Note: the PDK is modified. The flow below ran on IHP SG13G2 with a modified .lib file, in which the cells' delays, pin capacitances and power were randomly rescaled. The results are therefore not those of the original IHP SG13G2. The other PDK files (.lef, .gds, wire RC) are unchanged.

--- config.mk ---
export PLATFORM = ihp-sg13g2
export DESIGN_NAME = mul4_tournament_sequencer
export DESIGN_NICKNAME = d
export VERILOG_FILES = /design/src/rtl/mul4_tournament_sequencer.sv
export SDC_FILE = /design/constraint.sdc
export NUM_CORES = 1
export LEC_CHECK = 0
export BUFFER_PORTS_ARGS = -buffer_cell sg13g2_buf_1
export CORE_MARGIN = 24
export CORE_UTILIZATION = 45
export DETAILED_ROUTE_END_ITERATION = 8
export GPL_TIMING_DRIVEN = 0
export LIB_FILES = /design/modified/sg13g2_stdcell_typ_1p20V_25C.lib
export PLACE_DENSITY = 0.67
export SYNTH_ARGS = -nofsm -noshare
export SYNTH_HDL_FRONTEND = slang
export SYNTH_SLANG_ARGS = --single-unit
--- constraint.sdc ---
create_clock -name clk -period 4.3 [get_ports clk]
set_clock_uncertainty 0.2 [all_clocks]
set_input_delay 0.215 -clock clk [delete_from_list [all_inputs] [get_ports clk]]
set_output_delay 0.215 -clock clk [all_outputs]
set_load 0.01 [all_outputs]
--- src/rtl/mul4_tournament_sequencer.sv ---
// rtl/mul4_tournament_sequencer.sv - sequences NUM_CAND 2x2 multiplier candidates over one shared port,
// scores each against the golden product and reports the best one.
module mul4_tournament_sequencer #(
   parameter int NUM_CAND = 4,
   parameter int SETTLE   = 2,
   localparam int IDX_W   = (NUM_CAND > 1) ? $clog2(NUM_CAND) : 1
) (
   input  logic             clk,
   input  logic             rst_n,
   input  logic             start,
   input  logic             abort,
   output logic [IDX_W-1:0] cand_sel,
   output logic [15:0]      a1,
   output logic [15:0]      a0,
   output logic [15:0]      b1,
   output logic [15:0]      b0,
   input  logic [15:0]      y3,
   input  logic [15:0]      y2,
   input  logic [15:0]      y1,
   input  logic [15:0]      y0,
   output logic             busy,
   output logic [6:0]       score,
   output logic             score_valid,
   output logic [IDX_W-1:0] best_idx,
   output logic [6:0]       best_score,
   output logic             done,
   output logic             result_valid
);

   localparam int CNT_W = (SETTLE > 1) ? $clog2(SETTLE) : 1;

   localparam logic [1:0] S_IDLE  = 2'd0;
   localparam logic [1:0] S_EVAL  = 2'd1;
   localparam logic [1:0] S_SCORE = 2'd2;
   localparam logic [1:0] S_DONE  = 2'd3;

   // Golden response packed as {y3, y2, y1, y0}.
   localparam logic [63:0] GOLDEN = {16'h8000, 16'h4C00, 16'h6AC0, 16'hA0A0};

   logic [1:0]       state_q, state_d;
   logic [IDX_W-1:0] k_q, k_d;
   logic [CNT_W-1:0] cnt_q, cnt_d;
   logic [63:0]      ycap_q, ycap_d;
   logic [6:0]       score_q, score_d;
   logic             score_valid_q, score_valid_d;
   logic [IDX_W-1:0] best_idx_q, best_idx_d;
   logic [6:0]       best_score_q, best_score_d;
   logic             done_q, done_d;
   logic             result_valid_q, result_valid_d;

   logic [63:0]      match;
   logic [6:0]       pop;

   always_comb begin
      match = ~(ycap_q ^ GOLDEN);
      pop   = '0;
      for (int i = 0; i < 64; i++) begin
         pop = pop + {6'd0, match[i]};
      end
   end

   always_comb begin
      state_d        = state_q;
      k_d            = k_q;
      cnt_d          = cnt_q;
      ycap_d         = ycap_q;
      score_d        = score_q;
      score_valid_d  = 1'b0;
      best_idx_d     = best_idx_q;
      best_score_d   = best_score_q;
      done_d         = 1'b0;
      result_valid_d = result_valid_q;
      // Abort beats every transition; partial best_* stay visible but invalid.
      if (state_q != S_IDLE && abort) begin
         state_d        = S_IDLE;
         k_d            = '0;
         cnt_d          = '0;
         result_valid_d = 1'b0;
      end else begin
         case (state_q)
            S_IDLE: begin
               if (start) begin
                  state_d        = S_EVAL;
                  k_d            = '0;
                  cnt_d          = '0;
                  best_idx_d     = '0;
                  best_score_d   = '0;
                  result_valid_d = 1'b0;
               end
            end
            S_EVAL: begin
               if (cnt_q == CNT_W'(SETTLE - 1)) begin
                  ycap_d  = {y3, y2, y1, y0};
                  cnt_d   = '0;
                  state_d = S_SCORE;
               end else begin
                  cnt_d = cnt_q + 1'b1;
               end
            end
            S_SCORE: begin
               score_d       = pop;
               score_valid_d = 1'b1;
               if (pop > best_score_q || k_q == '0) begin
                  best_idx_d   = k_q;
                  best_score_d = pop;
               end
               if (k_q == IDX_W'(NUM_CAND - 1)) begin
                  state_d = S_DONE;
               end else begin
                  k_d     = k_q + 1'b1;
                  state_d = S_EVAL;
               end
            end
            S_DONE: begin
               done_d         = 1'b1;
               result_valid_d = 1'b1;
               k_d            = '0;
               state_d        = S_IDLE;
            end
            default: state_d = S_IDLE;
         endcase
      end
   end

   always_ff @(posedge clk or negedge rst_n) begin
      if (!rst_n) begin
         state_q        <= S_IDLE;
         k_q            <= '0;
         cnt_q          <= '0;
         ycap_q         <= '0;
         score_q        <= '0;
         score_valid_q  <= 1'b0;
         best_idx_q     <= '0;
         best_score_q   <= '0;
         done_q         <= 1'b0;
         result_valid_q <= 1'b0;
      end else begin
         state_q        <= state_d;
         k_q            <= k_d;
         cnt_q          <= cnt_d;
         ycap_q         <= ycap_d;
         score_q        <= score_d;
         score_valid_q  <= score_valid_d;
         best_idx_q     <= best_idx_d;
         best_score_q   <= best_score_d;
         done_q         <= done_d;
         result_valid_q <= result_valid_d;
      end
   end

   assign busy         = (state_q != S_IDLE);
   assign cand_sel     = k_q;
   assign a1           = busy ? 16'hFF00 : 16'h0000;
   assign a0           = busy ? 16'hF0F0 : 16'h0000;
   assign b1           = busy ? 16'hCCCC : 16'h0000;
   assign b0           = busy ? 16'hAAAA : 16'h0000;
   assign score        = score_q;
   assign score_valid  = score_valid_q;
   assign best_idx     = best_idx_q;
   assign best_score   = best_score_q;
   assign done         = done_q;
   assign result_valid = result_valid_q;

endmodule

--- ihp-sg13g2_excerpts/config.mk ---
# Some lines of ihp-sg13g2/config.mk
# The design's config.mk overrides what is set with ?=.
export DONT_USE_CELLS += \
sg13g2_lgcp_1 \
sg13g2_sighold \
sg13g2_slgcp_1 \
sg13g2_dfrbp_2
export MIN_ROUTING_LAYER    ?= Metal2
export MAX_ROUTING_LAYER    ?= Metal5
--- ihp-sg13g2_excerpts/tech.lef ---
# Some lines of ihp-sg13g2/lef/sg13g2_tech.lef
LAYER Metal1
  TYPE ROUTING ;
  DIRECTION HORIZONTAL ;
  PITCH 0.42 ;
  WIDTH 0.16 ;
END Metal1
LAYER Metal2
  TYPE ROUTING ;
  DIRECTION VERTICAL ;
  PITCH 0.48 ;
  WIDTH 0.20 ;
END Metal2
LAYER Metal3
  TYPE ROUTING ;
  DIRECTION HORIZONTAL ;
  PITCH 0.42 ;
  WIDTH 0.20 ;
END Metal3
LAYER Metal4
  TYPE ROUTING ;
  DIRECTION VERTICAL ;
  PITCH 0.48 ;
  WIDTH 0.20 ;
END Metal4
LAYER Metal5
  TYPE ROUTING ;
  DIRECTION HORIZONTAL ;
  PITCH 0.42 ;
  WIDTH 0.20 ;
END Metal5
# Some lines of ihp-sg13g2/lef/sg13g2_stdcell.lef
SITE CoreSite
  CLASS CORE ;
  SIZE 0.48 BY 3.78 ;
END CoreSite
--- ihp-sg13g2_excerpts/setRC.tcl ---
# Some lines of ihp-sg13g2/setRC.tcl
# Resistance in kohm and capacitance in pF, per um of wire. Final timing uses extracted values instead.
set_layer_rc -layer Metal2 -resistance 2.53519E-03 -capacitance 1.69121E-04
set_layer_rc -layer Metal3 -resistance 1.54329E-03 -capacitance 1.82832E-04
set_layer_rc -layer Metal4 -resistance 6.31424E-04 -capacitance 1.66454E-04
set_layer_rc -layer Metal5 -resistance 6.84051E-04 -capacitance 8.57431E-05
set_wire_rc -signal -resistance 2.07259E-03 -capacitance 1.73072E-04
set_wire_rc -clock -resistance 2.48603E-03 -capacitance 1.44812E-04
--- ihp-sg13g2_excerpts/modified/cells.lib ---
/* Modified .lib (not the original IHP SG13G2 values) */
/* Excerpt of the modified library that the flow read. Cells: for some kinds of gate, the type with
   the most total area after synthesis (run 1). It also covers part of the worst setup path after
   layout (run 1). Delay tables are given for some arcs of that path, cut to the rows and columns
   near its slews and loads. The other tables are samples, cut to their first index points. Other
   cells, attributes and tables are omitted. */
/* /design/modified/sg13g2_stdcell_typ_1p20V_25C.lib (modified) */
library (sg13g2_stdcell_typ_1p20V_25C) {
  delay_model : table_lookup;
  capacitive_load_unit (1,pf);
  leakage_power_unit : "1pW";
  time_unit : "1ns";
  voltage_unit : "1V";
  nom_voltage : 1.2;
  power_lut_template (POWER_7x7ds1) {
    variable_1 : input_transition_time;
    variable_2 : total_output_net_capacitance;
  }
  lu_table_template (TIMING_DELAY_7x7ds1) {
    variable_1 : input_net_transition;
    variable_2 : total_output_net_capacitance;
  }
  power_lut_template (passive_POWER_7x1ds1) {
    variable_1 : input_transition_time;
  }
  cell (sg13g2_a21oi_1) {
    area : 9.072;
    cell_leakage_power : 193.466;
    pin (Y) {
      direction : "output";
      function : "!((A1*A2)+B1)";
      timing () {
        related_pin : "A2";
        timing_sense : negative_unate;
        timing_type : combinational;
        cell_fall (TIMING_DELAY_7x7ds1) {
          index_1 ("0.0186, 0.0966, 0.174");
          index_2 ("0.001, 0.0234");
          values ( \
            "0.0310457, 0.0981525", \
            "0.0514929, 0.124664", \
            "0.0649337, 0.147625" \
          );
        }
      }
    }
    pin (A1) {
      direction : "input";
      capacitance : 0.00415921;
      rise_capacitance : 0.00412057;
      fall_capacitance : 0.00419785;
    }
    pin (A2) {
      direction : "input";
      capacitance : 0.0042083;
      rise_capacitance : 0.00427223;
      fall_capacitance : 0.00414436;
    }
    pin (B1) {
      direction : "input";
      capacitance : 0.00397204;
      rise_capacitance : 0.00406934;
      fall_capacitance : 0.00387475;
    }
  }
  cell (sg13g2_and2_1) {
    area : 9.072;
    cell_leakage_power : 254.579;
    pin (X) {
      direction : "output";
      function : "(A*B)";
    }
    pin (A) {
      direction : "input";
      capacitance : 0.00333075;
      rise_capacitance : 0.00333312;
      fall_capacitance : 0.00332837;
    }
    pin (B) {
      direction : "input";
      capacitance : 0.00332232;
      rise_capacitance : 0.00339224;
      fall_capacitance : 0.00325239;
    }
  }
  cell (sg13g2_and4_1) {
    area : 14.5152;
    pin (X) {
      direction : "output";
      function : "(A*B*C*D)";
      timing () {
        related_pin : "C";
        timing_sense : positive_unate;
        timing_type : combinational;
        cell_fall (TIMING_DELAY_7x7ds1) {
          index_1 ("0.0186, 0.0966");
          index_2 ("0.001, 0.0234");
          values ( \
            "0.0693376, 0.125019", \
            "0.106135, 0.162548" \
          );
        }
      }
    }
    pin (A) {
      direction : "input";
      capacitance : 0.0031044;
      rise_capacitance : 0.00308688;
      fall_capacitance : 0.00312191;
    }
    pin (B) {
      direction : "input";
      capacitance : 0.00326948;
      rise_capacitance : 0.00331464;
      fall_capacitance : 0.00322432;
    }
    pin (C) {
      direction : "input";
      capacitance : 0.00326346;
      rise_capacitance : 0.00332081;
      fall_capacitance : 0.00320611;
    }
    pin (D) {
      direction : "input";
      capacitance : 0.00327389;
      rise_capacitance : 0.0033436;
      fall_capacitance : 0.00320416;
    }
  }
  cell (sg13g2_buf_1) {
    area : 7.2576;
    cell_leakage_power : 250.42;
    pin (X) {
      direction : "output";
      function : "A";
    }
    pin (A) {
      direction : "input";
      capacitance : 0.00235393;
      rise_capacitance : 0.00238444;
      fall_capacitance : 0.00232341;
    }
  }
  cell (sg13g2_buf_4) {
    area : 14.5152;
    pin (X) {
      direction : "output";
      function : "A";
      timing () {
        related_pin : "A";
        timing_sense : positive_unate;
        timing_type : combinational;
        cell_rise (TIMING_DELAY_7x7ds1) {
          index_1 ("0.0186, 0.0966, 0.174");
          index_2 ("0.001, 0.0936");
          values ( \
            "0.0651937, 0.134754", \
            "0.103557, 0.174206", \
            "0.130703, 0.203627" \
          );
        }
      }
    }
    pin (A) {
      direction : "input";
      capacitance : 0.00385024;
      rise_capacitance : 0.00401357;
      fall_capacitance : 0.00368691;
    }
  }
  cell (sg13g2_dfrbpq_1) {
    area : 48.9888;
    cell_leakage_power : 699.407;
    pin (Q) {
      direction : "output";
      function : "IQ";
      timing () {
        related_pin : "CLK";
        timing_sense : non_unate;
        timing_type : rising_edge;
        cell_rise (TIMING_DELAY_7x7ds1) {
          index_1 ("0.0186, 0.0966");
          index_2 ("0.001, 0.0234");
          values ( \
            "0.137555, 0.194969", \
            "0.170617, 0.228538" \
          );
        }
      }
    }
    pin (CLK) {
      direction : "input";
      capacitance : 0.00354519;
      rise_capacitance : 0.00380077;
      fall_capacitance : 0.00324701;
      internal_power () {
        rise_power (passive_POWER_7x1ds1) {
          index_1 ("0.0186, 0.0966");
          values ( \
            "0.0131457, 0.012686" \
          );
        }
      }
    }
    pin (D) {
      direction : "input";
      capacitance : 0.00181711;
      rise_capacitance : 0.0018042;
      fall_capacitance : 0.00183004;
    }
    pin (RESET_B) {
      direction : "input";
      capacitance : 0.00651092;
      rise_capacitance : 0.00652364;
      fall_capacitance : 0.00650033;
    }
    ff (IQ,IQN) {
      clear : "RESET_B'";
      clocked_on : "CLK";
      next_state : "D";
    }
  }
  cell (sg13g2_inv_1) {
    area : 5.4432;
    cell_leakage_power : 107.735;
    pin (Y) {
      direction : "output";
      function : "!(A)";
      timing () {
        related_pin : "A";
        timing_sense : negative_unate;
        timing_type : combinational;
        cell_rise (TIMING_DELAY_7x7ds1) {
          index_1 ("0.0186, 0.0966");
          index_2 ("0.001, 0.0234, 0.039");
          values ( \
            "0.0117219, 0.0483912, 0.0730381", \
            "0.022705, 0.072606, 0.0982349" \
          );
        }
      }
    }
    pin (A) {
      direction : "input";
      capacitance : 0.0040431;
      rise_capacitance : 0.00411607;
      fall_capacitance : 0.00397015;
    }
  }
  cell (sg13g2_mux2_1) {
    area : 18.144;
    cell_leakage_power : 384.289;
    pin (X) {
      direction : "output";
      function : "(!S*A0)+(S*A1)";
      timing () {
        related_pin : "A0";
        timing_sense : positive_unate;
        timing_type : combinational;
        cell_rise (TIMING_DELAY_7x7ds1) {
          index_1 ("0.0186, 0.0966, 0.174");
          index_2 ("0.001, 0.0234, 0.039");
          values ( \
            "0.0699862, 0.132546, 0.171869", \
            "0.101446, 0.1643, 0.203709", \
            "0.122854, 0.1865, 0.226035" \
          );
        }
      }
      internal_power () {
        related_pin : "S";
        rise_power (POWER_7x7ds1) {
          index_1 ("0.0186, 0.0966");
          index_2 ("0.001, 0.0234, 0.039");
          values ( \
            "0.00980291, 0.010214, 0.0102437", \
            "0.00970426, 0.0100945, 0.0101575" \
          );
        }
      }
    }
    pin (A0) {
      direction : "input";
      capacitance : 0.00297519;
      rise_capacitance : 0.00302062;
      fall_capacitance : 0.00292975;
    }
    pin (A1) {
      direction : "input";
      capacitance : 0.00308653;
      rise_capacitance : 0.00313178;
      fall_capacitance : 0.00304128;
    }
    pin (S) {
      direction : "input";
      capacitance : 0.00540383;
      rise_capacitance : 0.00545335;
      fall_capacitance : 0.00535431;
    }
  }
  cell (sg13g2_nand2_1) {
    area : 7.2576;
    cell_leakage_power : 155.992;
    pin (Y) {
      direction : "output";
      function : "!(A*B)";
    }
    pin (A) {
      direction : "input";
      capacitance : 0.00427118;
      rise_capacitance : 0.00433291;
      fall_capacitance : 0.00420945;
    }
    pin (B) {
      direction : "input";
      capacitance : 0.00440762;
      rise_capacitance : 0.00458212;
      fall_capacitance : 0.0042331;
    }
  }
  cell (sg13g2_nand4_1) {
    area : 10.8864;
    pin (Y) {
      direction : "output";
      function : "!(A*B*C*D)";
      timing () {
        related_pin : "D";
        timing_sense : negative_unate;
        timing_type : combinational;
        cell_fall (TIMING_DELAY_7x7ds1) {
          index_1 ("0.0966, 0.174");
          index_2 ("0.001, 0.0234");
          values ( \
            "0.112058, 0.298685", \
            "0.130295, 0.322839" \
          );
        }
      }
    }
    pin (A) {
      direction : "input";
      capacitance : 0.00424912;
      rise_capacitance : 0.00429566;
      fall_capacitance : 0.00420258;
    }
    pin (B) {
      direction : "input";
      capacitance : 0.0044553;
      rise_capacitance : 0.00459833;
      fall_capacitance : 0.00431226;
    }
    pin (C) {
      direction : "input";
      capacitance : 0.00448302;
      rise_capacitance : 0.00464486;
      fall_capacitance : 0.00432119;
    }
    pin (D) {
      direction : "input";
      capacitance : 0.00443902;
      rise_capacitance : 0.00461948;
      fall_capacitance : 0.00425858;
    }
  }
  cell (sg13g2_nor2_1) {
    area : 7.2576;
    cell_leakage_power : 162.53;
    pin (Y) {
      direction : "output";
      function : "!(A+B)";
    }
    pin (A) {
      direction : "input";
      capacitance : 0.00352719;
      rise_capacitance : 0.00349413;
      fall_capacitance : 0.00356025;
    }
    pin (B) {
      direction : "input";
      capacitance : 0.00338611;
      rise_capacitance : 0.00347161;
      fall_capacitance : 0.00330059;
    }
  }
  cell (sg13g2_nor4_2) {
    area : 21.7728;
    pin (Y) {
      direction : "output";
      function : "!(A+B+C+D)";
      timing () {
        related_pin : "A";
        timing_sense : negative_unate;
        timing_type : combinational;
        cell_rise (TIMING_DELAY_7x7ds1) {
          index_1 ("0.0186, 0.0966");
          index_2 ("0.001, 0.0468, 0.078");
          values ( \
            "0.10342, 0.359086, 0.530559", \
            "0.127094, 0.383272, 0.555361" \
          );
        }
      }
    }
    pin (A) {
      direction : "input";
      capacitance : 0.0066803;
      rise_capacitance : 0.00660313;
      fall_capacitance : 0.00675746;
    }
    pin (B) {
      direction : "input";
      capacitance : 0.00663191;
      rise_capacitance : 0.00661178;
      fall_capacitance : 0.00665202;
    }
    pin (C) {
      direction : "input";
      capacitance : 0.00657959;
      rise_capacitance : 0.00661217;
      fall_capacitance : 0.00654701;
    }
    pin (D) {
      direction : "input";
      capacitance : 0.00641941;
      rise_capacitance : 0.00663367;
      fall_capacitance : 0.00620514;
    }
  }
  cell (sg13g2_o21ai_1) {
    area : 9.072;
    cell_leakage_power : 138.038;
    pin (Y) {
      direction : "output";
      function : "!((A1+A2)*B1)";
      timing () {
        related_pin : "A1";
        timing_sense : negative_unate;
        timing_type : combinational;
        cell_fall (TIMING_DELAY_7x7ds1) {
          index_1 ("0.174, 0.3294");
          index_2 ("0.001, 0.0234");
          values ( \
            "0.0925826, 0.212487", \
            "0.114814, 0.262185" \
          );
        }
      }
    }
    pin (A1) {
      direction : "input";
      capacitance : 0.003911;
      rise_capacitance : 0.00401845;
      fall_capacitance : 0.00380355;
    }
    pin (A2) {
      direction : "input";
      capacitance : 0.0038751;
      rise_capacitance : 0.00409195;
      fall_capacitance : 0.00365825;
    }
    pin (B1) {
      direction : "input";
      capacitance : 0.00372317;
      rise_capacitance : 0.00382756;
      fall_capacitance : 0.00361878;
    }
  }
  cell (sg13g2_or2_1) {
    area : 9.072;
    cell_leakage_power : 243.577;
    pin (X) {
      direction : "output";
      function : "(A+B)";
    }
    pin (A) {
      direction : "input";
      capacitance : 0.0025675;
      rise_capacitance : 0.00255767;
      fall_capacitance : 0.00257732;
    }
    pin (B) {
      direction : "input";
      capacitance : 0.002389;
      rise_capacitance : 0.00244292;
      fall_capacitance : 0.00233508;
    }
  }
  cell (sg13g2_or4_1) {
    area : 14.5152;
    pin (X) {
      direction : "output";
      function : "(A+B+C+D)";
      timing () {
        related_pin : "B";
        timing_sense : positive_unate;
        timing_type : combinational;
        cell_fall (TIMING_DELAY_7x7ds1) {
          index_1 ("0.0186, 0.0966, 0.174, 0.3294");
          index_2 ("0.001, 0.0234");
          values ( \
            "0.186765, 0.276306", \
            "0.214087, 0.303789", \
            "0.234487, 0.324818", \
            "0.266139, 0.359503" \
          );
        }
      }
    }
    pin (A) {
      direction : "input";
      capacitance : 0.00269136;
      rise_capacitance : 0.00270506;
      fall_capacitance : 0.00267767;
    }
    pin (B) {
      direction : "input";
      capacitance : 0.00259704;
      rise_capacitance : 0.00263354;
      fall_capacitance : 0.00256054;
    }
    pin (C) {
      direction : "input";
      capacitance : 0.00256297;
      rise_capacitance : 0.00261598;
      fall_capacitance : 0.00250996;
    }
    pin (D) {
      direction : "input";
      capacitance : 0.00247758;
      rise_capacitance : 0.00258603;
      fall_capacitance : 0.00236913;
    }
  }
  cell (sg13g2_tielo) {
    area : 7.2576;
    cell_leakage_power : 129.001;
    pin (L_LO) {
      direction : "output";
      function : "0";
    }
  }
  cell (sg13g2_xnor2_1) {
    area : 14.5152;
    cell_leakage_power : 220.087;
    pin (Y) {
      direction : "output";
      function : "!(A^B)";
      timing () {
        related_pin : "A";
        timing_sense : non_unate;
        timing_type : combinational;
        cell_rise (TIMING_DELAY_7x7ds1) {
          index_1 ("0.0186, 0.0966");
          index_2 ("0.001, 0.0234");
          values ( \
            "0.0440608, 0.150996", \
            "0.0663696, 0.177052" \
          );
        }
      }
      internal_power () {
        related_pin : "B";
        rise_power (POWER_7x7ds1) {
          index_1 ("0.0186, 0.0966");
          index_2 ("0.001, 0.0234, 0.039");
          values ( \
            "0.00668191, 0.00665414, 0.00650255", \
            "0.00639867, 0.0065311, 0.00649892" \
          );
        }
      }
    }
    pin (A) {
      direction : "input";
      capacitance : 0.00713967;
      rise_capacitance : 0.00718182;
      fall_capacitance : 0.00709752;
    }
    pin (B) {
      direction : "input";
      capacitance : 0.00646215;
      rise_capacitance : 0.0064892;
      fall_capacitance : 0.0064351;
    }
  }
}
# results with the modified .lib
Word-level counts from Yosys, hierarchy flattened
Index checks and enable logic that the tools add are counted.
W data, S select, Z words.
{"block": "word_totals", "word_cells": 132, "in_bits": 68, "reg_bits": 88}
{"block": "op_classes", "reduce_logical": 16, "n_eq_ne": 9, "n_bitwise": 3, "n_addsub": 65, "n_mux": 28, "magnitude_cmp": 1}
{"operator": "$add A7 B1 Y7", "count": 57}
{"operator": "$mux W16", "count": 4}
{"operator": "$not A64 Y64", "count": 1}
{"operator": "$mux W2", "count": 8}
{"operator": "$mux W7", "count": 2}
{"operator": "$not A14 Y14", "count": 1}
{"operator": "$pmux W7 S2", "count": 1}
{"operator": "$ne A3 B3 Y1 const B", "count": 3}
{"operator": "$mux W1", "count": 8}
{"operator": "$pmux W2 S4", "count": 1}
{"operator": "$reduce_and A2 Y1", "count": 4}
{"operator": "$add A6 B1 Y7", "count": 1}
{"operator": "$gt A7 B7 Y1", "count": 1}
{"operator": "$add A5 B1 Y6", "count": 1}
{"operator": "$eq A2 B2 Y1 const B", "count": 3}
{"operator": "$pmux W2 S3", "count": 1}
{"operator": "$reduce_and A3 Y1", "count": 2}
{"operator": "$reduce_bool A3 Y1", "count": 2}
{"operator": "$add A4 B1 Y5", "count": 1}
{"operator": "$add A3 B1 Y4", "count": 1}
{"operator": "$logic_not A2 Y1", "count": 2}
{"operator": "$ne A2 B2 Y1 const B", "count": 2}
{"operator": "$pmux W1 S2", "count": 2}
{"operator": "$pmux W2 S2", "count": 1}
{"operator": "11 further kinds", "count": 12}

Depth between registers and ports, before layout
Gate-level depths: netlist (run 1).
{"block": "logic_depth", "word_depth": 69, "depth_mapped": 29}

Worst setup path before layout (run 1)
No wires, ideal clock.
{"block": "synth_timing", "path_type": "register to register", "start": "reg ycap_q[25]", "end": "reg best_score_q[3] (netlist: best_score[3])", "setup_time_ns": 0.112, "path_stages_with_launch": 25, "required_time_ns": 3.988, "path_slack_ns": 0.629, "path_buffers": 2, "t_arrival_ns": 3.359, "cell_sequence": "dfrbpq_1 -> xnor2_1 -> xnor2_1 -> xnor2_1 -> xnor2_1 -> xor2_1 -> xor2_1 -> nand2_1 -> mux2_1 -> nand4_1 -> nand2b_1 -> mux2_1 -> a21oi_1 -> nor2_1 -> o21ai_1 -> nand4_1 -> o21ai_1 -> or4_1 -> nand3_1 -> nand3_1 -> and2_2 -> buf_8 -> buf_16 -> nand3b_1 -> nand3_1"}
{"block": "synth_between", "elab_chain_len": 45}
{"element": "start: declaration", "line_no": "43", "rtl": "logic [63:0] ycap_q, ycap_d;"}
{"element": "start signal: assignment", "line_no": "141", "rtl": "ycap_q <= ycap_d;"}
{"element": "$not A14 Y14 (no line) (*)"}
{"element": "$not A64 Y64 (*)", "line_no": "55", "rtl": "match = ~(ycap_q ^ GOLDEN);"}
{"element": "$add A7 B1 Y7 (*) (39 in series)", "line_no": "58", "rtl": "pop = pop + {6'd0, match[i]};"}
{"element": "$gt A7 B7 Y1", "line_no": "103", "rtl": "if (pop > best_score_q || k_q == '0) begin"}
{"element": "$logic_or A1 B1 Y1", "line_no": "103"}
{"element": "$ne A2 B2 Y1 (no line)"}
{"element": "$reduce_and A4 Y1 (no line)"}
{"element": "end signal: assignment", "line_no": "145", "rtl": "best_score_q <= best_score_d;"}
{"element": "end: declaration", "line_no": "47", "rtl": "logic [6:0] best_score_q, best_score_d;"}
Mark *: on every way between the ends. The rest lies on a longest branch, timed or not. The select of a mux whose other input is x is not followed.
A chain may end at the register's enable or synchronous reset.

Worst setup path in the final report (run 1)
{"block": "layout_timing", "start": "reg ycap_q[27]", "end": "reg best_score_q[2] (netlist: best_score[2])"}
{"block": "layout_between", "elab_chain_len": 43}
{"element": "$not A14 Y14 (no line) (*)"}
{"element": "$not A64 Y64 (*)", "line_no": "55"}
{"element": "$add A7 B1 Y7 (*) (37 in series)", "line_no": "58"}
{"element": "$gt A7 B7 Y1", "line_no": "103"}
{"element": "$logic_or A1 B1 Y1", "line_no": "103"}
{"element": "$ne A2 B2 Y1 (no line)"}
{"element": "$reduce_and A4 Y1 (no line)"}
Marked as above.

The excerpt's cells in the synthesized netlist (run 1)
{"cell": "dfrbpq_1", "count": 88, "total_area_um2": 4311.0}
{"cell": "xnor2_1", "count": 97, "total_area_um2": 1408.0}
{"cell": "mux2_1", "count": 70, "total_area_um2": 1270.1}
{"cell": "buf_1", "count": 99, "total_area_um2": 718.5}
{"cell": "nor2_1", "count": 76, "total_area_um2": 551.6}
{"cell": "o21ai_1", "count": 58, "total_area_um2": 526.2}
{"cell": "nand2_1", "count": 70, "total_area_um2": 508.0}
{"cell": "a21oi_1", "count": 55, "total_area_um2": 499.0}
{"cell": "or2_1", "count": 20, "total_area_um2": 181.4}
{"cell": "and2_1", "count": 18, "total_area_um2": 163.3}
{"cell": "nand4_1", "count": 14, "total_area_um2": 152.4}
{"cell": "inv_1", "count": 23, "total_area_um2": 125.2}
{"cell": "or4_1", "count": 6, "total_area_um2": 87.1}
{"cell": "buf_4", "count": 5, "total_area_um2": 72.6}
{"cell": "and4_1", "count": 3, "total_area_um2": 43.5}
{"cell": "nor4_2", "count": 2, "total_area_um2": 43.5}
{"cell": "tielo", "count": 1, "total_area_um2": 7.3}
{"cell": "types not in the excerpt (25)", "count": 191, "total_area_um2": 2316.3}
{"cell": "all cells", "count": 896, "total_area_um2": 12985.0}

Worst setup path after layout (run 1), arc by arc
With extracted wires. A load is pins plus wire; the timer also models wire resistance, so a delay can differ from the table's value at that load.
{"block": "layout_launch", "path_type": "register to register", "launch_clk_at_ns": 0.2736}
{"cell": "dfrbpq_1", "arc": "CLK -> Q", "edge_in_out": "rise -> rise", "wire_delay_in_ns": 0.0000, "in_slew_ns": 0.0257, "fanout": 4, "output_load_pF": 0.0223, "arc_delay_ns": 0.1951, "t_out_ns": 0.4686}
{"cell": "xnor2_1", "arc": "A -> Y", "edge_in_out": "rise -> rise", "wire_delay_in_ns": 0.0003, "in_slew_ns": 0.0858, "fanout": 2, "output_load_pF": 0.0109, "arc_delay_ns": 0.1120, "t_out_ns": 0.5810}
{"cell": "buf_1", "arc": "A -> X", "edge_in_out": "rise -> rise", "wire_delay_in_ns": 0.0001, "in_slew_ns": 0.0982, "fanout": 1, "output_load_pF": 0.0072, "arc_delay_ns": 0.0935, "t_out_ns": 0.6745}
{"cell": "xor2_1", "arc": "B -> X", "edge_in_out": "rise -> rise", "wire_delay_in_ns": 0.0000, "in_slew_ns": 0.0371, "fanout": 2, "output_load_pF": 0.0131, "arc_delay_ns": 0.1229, "t_out_ns": 0.7974}
{"cell": "nand4_1", "arc": "D -> Y", "edge_in_out": "rise -> fall", "wire_delay_in_ns": 0.0001, "in_slew_ns": 0.1085, "fanout": 1, "output_load_pF": 0.0047, "arc_delay_ns": 0.1457, "t_out_ns": 0.9433}
{"cell": "and4_1", "arc": "C -> X", "edge_in_out": "fall -> fall", "wire_delay_in_ns": 0.0000, "in_slew_ns": 0.0932, "fanout": 2, "output_load_pF": 0.0107, "arc_delay_ns": 0.1288, "t_out_ns": 1.0721}
{"cell": "nand3_1", "arc": "A -> Y", "edge_in_out": "fall -> rise", "wire_delay_in_ns": 0.0001, "in_slew_ns": 0.0432, "fanout": 2, "output_load_pF": 0.0162, "arc_delay_ns": 0.0827, "t_out_ns": 1.1549}
{"cell": "buf_1", "arc": "A -> X", "edge_in_out": "rise -> rise", "wire_delay_in_ns": 0.0002, "in_slew_ns": 0.0920, "fanout": 1, "output_load_pF": 0.0029, "arc_delay_ns": 0.0798, "t_out_ns": 1.2349}
{"cell": "buf_1", "arc": "A -> X", "edge_in_out": "rise -> rise", "wire_delay_in_ns": 0.0000, "in_slew_ns": 0.0229, "fanout": 2, "output_load_pF": 0.0107, "arc_delay_ns": 0.0735, "t_out_ns": 1.3084}
{"cell": "a21oi_1", "arc": "A2 -> Y", "edge_in_out": "rise -> fall", "wire_delay_in_ns": 0.0001, "in_slew_ns": 0.0477, "fanout": 1, "output_load_pF": 0.0061, "arc_delay_ns": 0.0543, "t_out_ns": 1.3628}
{"cell": "or4_1", "arc": "B -> X", "edge_in_out": "fall -> fall", "wire_delay_in_ns": 0.0001, "in_slew_ns": 0.0449, "fanout": 2, "output_load_pF": 0.0087, "arc_delay_ns": 0.2267, "t_out_ns": 1.5896}
{"cell": "nor3_1", "arc": "A -> Y", "edge_in_out": "fall -> rise", "wire_delay_in_ns": 0.0001, "in_slew_ns": 0.0601, "fanout": 1, "output_load_pF": 0.0090, "arc_delay_ns": 0.1506, "t_out_ns": 1.7402}
{"cell": "[... 6 more ...]"}
{"cell": "nor4_2", "arc": "A -> Y", "edge_in_out": "fall -> rise", "wire_delay_in_ns": 0.0002, "in_slew_ns": 0.0760, "fanout": 4, "output_load_pF": 0.0200, "arc_delay_ns": 0.2267, "t_out_ns": 2.8444}
{"cell": "o21ai_1", "arc": "A1 -> Y", "edge_in_out": "rise -> fall", "wire_delay_in_ns": 0.0002, "in_slew_ns": 0.2040, "fanout": 2, "output_load_pF": 0.0103, "arc_delay_ns": 0.1486, "t_out_ns": 2.9932}
{"cell": "or4_1", "arc": "B -> X", "edge_in_out": "fall -> fall", "wire_delay_in_ns": 0.0001, "in_slew_ns": 0.1015, "fanout": 1, "output_load_pF": 0.0047, "arc_delay_ns": 0.2304, "t_out_ns": 3.2236}
{"cell": "nand3_1", "arc": "A -> Y", "edge_in_out": "fall -> rise", "wire_delay_in_ns": 0.0000, "in_slew_ns": 0.0480, "fanout": 1, "output_load_pF": 0.0050, "arc_delay_ns": 0.0487, "t_out_ns": 3.2724}
{"cell": "buf_4", "arc": "A -> X", "edge_in_out": "rise -> rise", "wire_delay_in_ns": 0.0000, "in_slew_ns": 0.0488, "fanout": 3, "output_load_pF": 0.0198, "arc_delay_ns": 0.0941, "t_out_ns": 3.3665}
{"cell": "nand3_1", "arc": "B -> Y", "edge_in_out": "rise -> fall", "wire_delay_in_ns": 0.0004, "in_slew_ns": 0.0340, "fanout": 1, "output_load_pF": 0.0074, "arc_delay_ns": 0.1006, "t_out_ns": 3.4676}
{"cell": "and2_2", "arc": "B -> X", "edge_in_out": "fall -> fall", "wire_delay_in_ns": 0.0001, "in_slew_ns": 0.0931, "fanout": 1, "output_load_pF": 0.0101, "arc_delay_ns": 0.1191, "t_out_ns": 3.5868}
{"cell": "buf_8", "arc": "A -> X", "edge_in_out": "fall -> fall", "wire_delay_in_ns": 0.0001, "in_slew_ns": 0.0305, "fanout": 5, "output_load_pF": 0.0371, "arc_delay_ns": 0.0748, "t_out_ns": 3.6616}
{"cell": "buf_16", "arc": "A -> X", "edge_in_out": "fall -> fall", "wire_delay_in_ns": 0.0005, "in_slew_ns": 0.0265, "fanout": 3, "output_load_pF": 0.0161, "arc_delay_ns": 0.0640, "t_out_ns": 3.7261}
{"cell": "buf_2", "arc": "A -> X", "edge_in_out": "fall -> fall", "wire_delay_in_ns": 0.0002, "in_slew_ns": 0.0178, "fanout": 8, "output_load_pF": 0.0404, "arc_delay_ns": 0.1042, "t_out_ns": 3.8305}
{"cell": "nand3b_1", "arc": "A_N -> Y", "edge_in_out": "fall -> fall", "wire_delay_in_ns": 0.0003, "in_slew_ns": 0.0679, "fanout": 1, "output_load_pF": 0.0057, "arc_delay_ns": 0.1288, "t_out_ns": 3.9596}
{"cell": "nand3_1", "arc": "A -> Y", "edge_in_out": "fall -> rise", "wire_delay_in_ns": 0.0000, "in_slew_ns": 0.0920, "fanout": 1, "output_load_pF": 0.0046, "arc_delay_ns": 0.0630, "t_out_ns": 4.0226}
{"block": "layout_capture", "t_arrival_ns": 4.0227, "required_time_ns": 4.2652, "path_slack_ns": 0.2425}

# results with the modified .lib
==> impl_metrics.env, run 1 <==
export IMPL_violations="max-fanout violations"
export IMPL_min_delay_start="state_q[1]"
export IMPL_htree_levels=4
export IMPL_vias=6764
export IMPL_setup_viol=0
export IMPL_cp_max_fo=8
export IMPL_die_w_um=218
export IMPL_ys_ff_latch=88
export IMPL_cts_root_buffer="buf_8"
export IMPL_crit_type="flop to flop"
export IMPL_firstDrtPassIters=4
export IMPL_hold_viol=0
export IMPL_syn_area_mm2=0.0130
export IMPL_ys_warn_count=1
export IMPL_place_gp_congestion=0.539
export IMPL_arrival_ps=4020
export IMPL_drv_fanout=1
export IMPL_maxSlewViolCount=0
export IMPL_fmax_mhz=246
export IMPL_max_cap_violations=0
export IMPL_slowest_delay_ps=230
export IMPL_clock_sinks=88
export IMPL_ys_seq_area_share_pct=33.2
export IMPL_holdPathStages=2
export IMPL_rows=44
export IMPL_grt_total_usage_pct=7.94
export IMPL_synthCells=896
export IMPL_fin_tns_setup_ps=0
export IMPL_end_kind="flop"
export IMPL_num_fill_cells=1536
export IMPL_fin_util_pct=59.7
export IMPL_clk_latency_ps=280
export IMPL_placed_area_mm2=0.0144
export IMPL_grt_overflow=0
export IMPL_first_global_vias=6718
export IMPL_die_area_mm2=0.0475
export IMPL_start_kind="flop"
export IMPL_antenna_found_initial=0
export IMPL_slew_headroom_pct=84.6
export IMPL_cp_slowest_cell="or4_1"
export IMPL_die_h_um=218
export IMPL_grt_max_degree=17
export IMPL_stdcell_area_mm2=0.0168
export IMPL_dp_hpwl_mm=22.0
export IMPL_cts_tree="built"
export IMPL_crit_buf_inv=8
export IMPL_drc=0
export IMPL_ios=154
export IMPL_post_route_min_period_ps=4060
export IMPL_worst_pin_slew_ps=386
export IMPL_numCtsBuffers=17
export IMPL_clk_pin_slew_ps=30
export IMPL_r2r_cells=29
export IMPL_clockBufferDepth=2
export IMPL_drive_gt1_share_pct=7.46
export IMPL_multi_input_area_mm2=0.00751
export IMPL_port_buffers=120
export IMPL_hold_end="done"
export IMPL_area_sequential_mm2=0.00431
export IMPL_yosysTopAreaCell="dfrbpq_1"
export IMPL_drtAntennaViolNets=0
export IMPL_vias_per_cell=5.48
export IMPL_tap_cells=0
export IMPL_timing_final_crit_share_pct=94.4
export IMPL_antenna_cells=0
export IMPL_wl_per_cell_um=22.9
export IMPL_timing_rr_end="best_score[2]"
export IMPL_critPathRequiredTime_ps=4270
export IMPL_grt_pass1_wl_mm=44.0
export IMPL_fp_coreArea_mm2=0.0282
export IMPL_yosys_area_top_type_share_pct=33.2
export IMPL_status="finished with violations"
export IMPL_start_util_pct=46.1
export IMPL_drt_wl_total_mm=28.3
export IMPL_syn_avg_cell_area_um2=14.5
export IMPL_r2r_slack_ps=240
export IMPL_areaGrowthSynthToFinish_pct=29.5
export IMPL_drt_iter0_markers=263
export IMPL_hold_class="flop to flop"
export IMPL_synth_area_top_cells="dfrbpq_1, xnor2_1, mux2_1"
export IMPL_nNetsFinal=1296
export IMPL_crit_family="simple AND/OR/NAND/NOR gates"
export IMPL_worstReg2RegStart="ycap_q[27]"
export IMPL_ys_types=42
==> synthesized netlist by cell type, drive strengths merged <==
| library cell | n |
|---|---|
| mux2 | 74 |
| nor2 | 77 |
| nor4 | 9 |
| nand2 | 74 |
| or4 | 7 |
| and3 | 3 |
| buf | 117 |
| inv | 23 |
| a221oi | 8 |
| a22oi | 18 |
| o21ai | 58 |
| nand2b | 19 |
| xor2 | 21 |
| xnor2 | 97 |
| or3 | 7 |
| a21oi | 56 |
| a21o | 17 |
| dfrbpq | 88 |
| nand3 | 24 |
| nor2b | 12 |
| or2 | 22 |
| nor3 | 15 |
| nand4 | 14 |
| tielo | 1 |
| and4 | 4 |
| and2 | 19 |
| nand3b | 12 |
==> tightest hold or removal path: stages, from the launching register on <==
cell and delay (ps):
dfrbpq_1 150, inv_1 30, nor3_1 30
==> per-layer routing <==
layer	track usage, %	vias up	wire (µm)
Metal5	0	-	0
Metal4	0.166	0	630
Metal3	12.0	103	11600
Metal2	20.6	2961	16100
Metal1	-	3700	-
==> per-stage QoR <==
| step | worst slack [ps] | cells | hold slack, ps |
|---|---|---|---|
| final | 242 | 1234 | 39.9 |
| after global routing | -42.0 | 1234 | 47.8 |
| after CTS | 20.5 | 1201 | 41.2 |
| after detailed placement | -409 | 1089 | 33.9 |
| after global placement | -81.9 | 1047 | 32.9 |
| after floorplan | 629 | 927 | 24.8 |
==> how the worst max path moves through the flow <==
stage | from | slack [ps] | endpoint | cells after the start
2_1_floorplan | ycap_q[25] | 630 | best_score[3] | 24
3_3_place_gp | ycap_q[27] | -80 | best_idx[1] | 24
3_5_place_dp | ycap_q[27] | -410 | best_score[2] | 27
4_1_cts | ycap_q[13] | 20 | best_score[2] | 29
5_1_grt | ycap_q[33] | -40 | best_score[2] | 30
6_report | ycap_q[27] | 240 | best_score[2] | 29
==> sequential cells by signal, summed over array words and instances (netlist names) <==
register,flops
cand_sel,2
cnt_q,1
done,1
ycap_q,64
score_valid,1
best_idx,2
score,7
best_score,7
result_valid,1
state_q,2
==> placed cells by master, fill, tap and decap left out, types with 8 or more instances in the layout <==
| master | instances |
|---|---|
| buf_1 | 296 |
| xnor2_1 | 97 |
| dfrbpq_1 | 86 |
| nor2_1 | 75 |
| mux2_1 | 70 |
| nand2_1 | 68 |
| dlygate4sd3_1 | 66 |
| o21ai_1 | 58 |
| a21oi_1 | 53 |
| tielo | 32 |
| nand3_1 | 24 |
| inv_1 | 23 |
| xor2_1 | 21 |
| or2_1 | 20 |
| nand2b_1 | 19 |
| buf_2 | 19 |
| and2_1 | 18 |
| a22oi_1 | 18 |
| buf_4 | 17 |
| buf_16 | 17 |
| a21o_1 | 16 |
| nor3_1 | 15 |
| nand4_1 | 14 |
| nor2b_1 | 12 |
| nand3b_1 | 12 |
| buf_8 | 9 |
| a221oi_1 | 8 |
==> cell type report <==
class                   count  share of cell area (%)
clock buffers              25                    5.15
tie cells                  32                    1.38
flip-flops and latches     88                    25.7
plain buffers             116                    6.27
repair buffers            283                    16.1
multi-input cells         667                    44.7
inverters                  23                   0.745
==> cell families (layout without fill, tap and decap cells) <==
group | Yosys count | count (layout) | synth area share [%]
buf+inv | 140 | 447 | 9.14
simple gates | 318 | 318 | 21.9
flops | 88 | 88 | 33.2
mux | 74 | 74 | 10.4
compound gates | 157 | 157 | 12.1
other cells | 1 | 32 | 0.0559
xor+xnor | 118 | 118 | 13.2
==> repair_timing <==
| action | in CTS | in global routing |
|---|---|---|
| pin swaps | 13 | 34 |
| gates resized for setup | 1 | 15 |
| endpoints found under the setup margin | 8 | 8 |
| endpoints found under the hold margin | 68 | 0 |
| setup buffers | 21 | 34 |
| hold buffers | 66 | 0 |
Power of run 1 is left out: the tool's default activity adds up to more than one toggle a clock period on the data nets, which glitch-free logic cannot reach.
==> inputs of run 2 (changes only) <==
Settings changed: CORE_ASPECT_RATIO set to 0.6.
# results with the modified .lib
==> impl_metrics.env, run 2 (synthesis results as in run 1) <==
export IMPL_areaGrowthSynthToFinish_pct=30.2
export IMPL_startpoint="ycap_q[47]"
export IMPL_tap_cells=0
export IMPL_hold_class="flop to flop"
export IMPL_r2r_cells=31
export IMPL_worstReg2RegStart="ycap_q[47]"
export IMPL_min_delay_start="state_q[1]"
export IMPL_rows=34
export IMPL_r2r_slack_ps=250
export IMPL_dr_wl_metal3_mm=13.8
export IMPL_clock_sinks=88
export IMPL_drv_fanout=1
export IMPL_timing_rr_end="best_score[2]"
export IMPL_critPathRequiredTime_ps=4260
export IMPL_maxSlewViolCount=0
export IMPL_antenna_found_initial=0
export IMPL_die_area_mm2=0.0480
export IMPL_drive_gt1_share_pct=7.97
export IMPL_area_sequential_mm2=0.00432
export IMPL_fin_hold_ws_ps=53.7
export IMPL_numCtsBuffers=17
export IMPL_die_h_um=180
export IMPL_num_fill_cells=1536
export IMPL_hold_viol=0
export IMPL_slowest_delay_ps=230
export IMPL_clk_latency_ps=280
export IMPL_die_w_um=267
export IMPL_first_global_vias=7110
export IMPL_grt_overflow=0
export IMPL_crit_type="flop to flop"
export IMPL_drt_iter0_markers=417
export IMPL_largest_reg_flops=64
export IMPL_setup_viol=0
export IMPL_place_gp_congestion=0.497
export IMPL_clk_pin_slew_ps=30
export IMPL_routed_top_layer="Metal5"
export IMPL_fp_coreArea_mm2=0.0281
export IMPL_cts_root_buffer="buf_8"
export IMPL_cts_tree="built"
export IMPL_start_util_pct=46.2
export IMPL_dp_hpwl_mm=23.5
export IMPL_grt_max_degree=17
export IMPL_wl_metal2_mm=15.9
export IMPL_top_register="ycap_q"
export IMPL_cp_slowest_cell="or4_1"
export IMPL_hold_end="done"
export IMPL_post_route_min_period_ps=4050
export IMPL_antenna_cells=0
export IMPL_fmax_mhz=247
export IMPL_htree_levels=4
export IMPL_ios=154
export IMPL_clockBufferDepth=2
export IMPL_cp_max_fo=8
export IMPL_holdPathStages=2
export IMPL_grt_total_usage_pct=8.03
export IMPL_worst_pin_slew_ps=429
export IMPL_vias_per_cell=5.56
export IMPL_drc=0
export IMPL_fin_util_pct=60.1
export IMPL_multi_input_area_mm2=0.00754
export IMPL_slew_headroom_pct=82.9
export IMPL_wl_per_cell_um=24.3
export IMPL_drt_wl_total_mm=30.2
export IMPL_timing_final_crit_share_pct=94.3
export IMPL_pre_cts_ws_ps=-321
export IMPL_setup_ws_ps=245
export IMPL_violations="max-fanout violations"
export IMPL_grt_pass1_wl_mm=45.6
export IMPL_final_common_cell="buf_1"
export IMPL_max_cap_violations=0
export IMPL_crit_path_frequent_cell="xnor2_1"
export IMPL_port_buffers=120
export IMPL_arrival_ps=4020
export IMPL_vias=6901
export IMPL_nNetsFinal=1304
export IMPL_layout_common_cells="buf_1, xnor2_1, dfrbpq_1"
export IMPL_status="finished with violations"
export IMPL_drtAntennaViolNets=0
export IMPL_start_kind="flop"
export IMPL_wl_metal4_um=473
export IMPL_end_kind="flop"
export IMPL_fin_tns_setup_ps=0
export IMPL_firstDrtPassIters=4
[run 2: what timing repair did]
action	4_1_cts	5_1_grt
setup buffers	20	47
gates resized for setup	2	21
setup endpoints to repair	7	8
endpoints found under the hold margin	69	0
hold buffers	66	0
pin swaps	14	41
[run 2: final cells by class]
type | instances | share of cell area [%]
multi-input combinational | 667 | 44.6
sequential | 88 | 25.5
timing repair buffer | 293 | 16.5
buffer | 114 | 6.15
clock buffer | 25 | 5.12
tie | 32 | 1.37
inverter | 23 | 0.740
[run 2: worst max-delay path by stage]
stage | endpoint | slack [ps] | depth (start not counted)
2_1_floorplan | best_score[3] | 630 | 24
3_3_place_gp | best_score[4] | -8 | 24
3_5_place_dp | best_score[4] | -320 | 27
4_1_cts | best_score[2] | 5 | 27
5_1_grt | best_score[4] | -40 | 31
6_report | best_score[2] | 250 | 31
[run 2: layer usage]
layer	vias to the layer above	track usage (%)
Metal2	3095	18.7
Metal4	2	0
Metal5	-	0
Metal3	99	14.0
Metal1	3705	-
[run 2: through the flow]
step / instance area, µm² / cells
after detailed placement: 14400 / 1087
after global routing: 16900 / 1242
after CTS: 16500 / 1198
final: 16900 / 1242
after global placement: 14100 / 1047
after floorplan: 13200 / 927
[run 2: worst max-delay path: cells and delay by family (launching register included)]
kind                   cells  cell delay [ps]
AND/OR/NAND/NOR           11             1270
XOR/XNOR                   7              990
buffers and inverters      9              880
AO/OA/AOI/OAI              4              410
flip-flops                 1              190
Power of run 2 is left out for the same reason.
==> inputs of run 3 (changes only) <==
Settings changed: CORE_UTILIZATION 45 to 50, PLACE_DENSITY 0.67 to 0.73.
# results with the modified .lib
==> impl_metrics.env, run 3 (synthesis results as in run 1) <==
export IMPL_fp_coreArea_mm2=0.0251
export IMPL_drc=0
export IMPL_cts_root_buffer="buf_8"
export IMPL_cp_max_fo=8
export IMPL_crit_path_frequent_cell="xnor2_1"
export IMPL_timing_final_crit_share_pct=93.9
export IMPL_drv_fanout=1
export IMPL_fmax_mhz=248
export IMPL_antenna_found_initial=0
export IMPL_routed_top_layer="Metal5"
export IMPL_drive_gt1_share_pct=8.30
export IMPL_tap_cells=0
export IMPL_arrival_ps=4000
export IMPL_place_gp_congestion=0.500
export IMPL_start_util_pct=51.7
export IMPL_worstReg2RegStart="ycap_q[1]"
export IMPL_ios=154
export IMPL_antenna_cells=0
export IMPL_firstDrtPassIters=5
export IMPL_clockBufferDepth=2
export IMPL_end_kind="flop"
export IMPL_worst_pin_slew_ps=382
export IMPL_vias_per_cell=5.57
export IMPL_die_w_um=256
export IMPL_start_kind="flop"
export IMPL_grt_max_degree=17
export IMPL_critPathRequiredTime_ps=4260
export IMPL_final_common_cell="buf_1"
export IMPL_post_route_min_period_ps=4040
export IMPL_numCtsBuffers=17
export IMPL_slew_headroom_pct=84.8
export IMPL_wl_per_cell_um=24.0
export IMPL_dr_wl_metal3_mm=13.3
export IMPL_hold_viol=0
export IMPL_hold_class="flop to flop"
export IMPL_largest_reg_flops=64
export IMPL_die_area_mm2=0.0443
export IMPL_fin_hold_ws_ps=42.5
export IMPL_clk_latency_ps=280
export IMPL_wl_metal4_um=753
export IMPL_cts_tree="built"
export IMPL_htree_levels=4
export IMPL_cp_slowest_cell="or4_2"
export IMPL_drtAntennaViolNets=0
export IMPL_top_register="ycap_q"
export IMPL_wl_metal2_mm=15.7
export IMPL_drt_wl_total_mm=29.7
export IMPL_areaGrowthSynthToFinish_pct=30.2
export IMPL_drt_iter0_markers=279
export IMPL_clock_sinks=88
export IMPL_maxSlewViolCount=0
export IMPL_r2r_slack_ps=260
export IMPL_first_global_vias=7011
export IMPL_rows=32
export IMPL_port_buffers=120
export IMPL_vias=6916
export IMPL_max_cap_violations=0
export IMPL_violations="max-fanout violations"
export IMPL_startpoint="ycap_q[1]"
export IMPL_slowest_delay_ps=210
export IMPL_grt_overflow=0
export IMPL_grt_pass1_wl_mm=46.2
export IMPL_setup_viol=0
export IMPL_die_h_um=173
export IMPL_status="finished with violations"
export IMPL_grt_total_usage_pct=8.75
export IMPL_layout_common_cells="buf_1, xnor2_1, dfrbpq_1"
export IMPL_min_delay_start="state_q[1]"
export IMPL_crit_type="flop to flop"
export IMPL_dp_hpwl_mm=23.0
export IMPL_nNetsFinal=1303
export IMPL_clk_pin_slew_ps=30
==> run 3: cell types whose count changed in the layout (fill, tap and decap cells not counted), sizes merged <==
cell,before,now
buf,366,365
==> run 3: path summary, 6_finish.rpt <==
| check | cells past startpoint | end |
|---|---|---|
| setup / recovery | 32 | best_score[2] |
| hold / removal | 2 | done |
| setup reg to reg | 32 | best_score[2] |
| hold reg to reg | 2 | done |
| max in group asynchronous | 5 | ycap_q[58] |
| min in group asynchronous | 2 | ycap_q[56] |
==> run 3: layout make-up <==
type	count	area (µm²)
repair buffers	292	2800
fillers	1252	8230
multi-input cells	667	7520
flip-flops and latches	88	4320
tie cells	32	232
clock buffers	25	865
plain buffers	114	1040
inverters	23	125
==> run 3: layer usage <==
layer | track usage (%) | up-vias
Metal1 | - | 3703
Metal2 | 20.7 | 3077
Metal3 | 14.8 | 134
Metal4 | 0 | 2
Metal5 | 0 | -
==> run 3: critical path, delay by kind of cell, from the launching register on <==
kind | cells | cell delay [ps]
DFF | 1 | 190
and+or+nand+nor | 11 | 1180
AOI/OAI and AO/OA | 2 | 220
muxes | 1 | 150
xor gates and xnor gates | 8 | 1030
buffers and inverters | 10 | 930
==> run 3: repair_timing <==
item,CTS,global route
pin swaps,10,44
endpoints found under the hold margin,69,0
hold buffers,66,0
resized for setup,2,24
setup buffers,21,43
setup endpoints to repair,7,8
==> run 3: metrics by stage <==
step	std cells	setup TNS, ps	setup slack, ps	utilization (%)	instance area, µm²
3_5_place_dp	1089	-1720	-310	57.2	14400
5_1_grt	1241	-338	-80.1	67.3	16900
3_3_place_gp	1047	0	59.7	56.0	14100
4_1_cts	1201	0	42.2	65.6	16500
2_1_floorplan	927	0	629	-	13200
6_report	1241	0	264	67.3	16900
Power of run 3 is left out for the same reason.
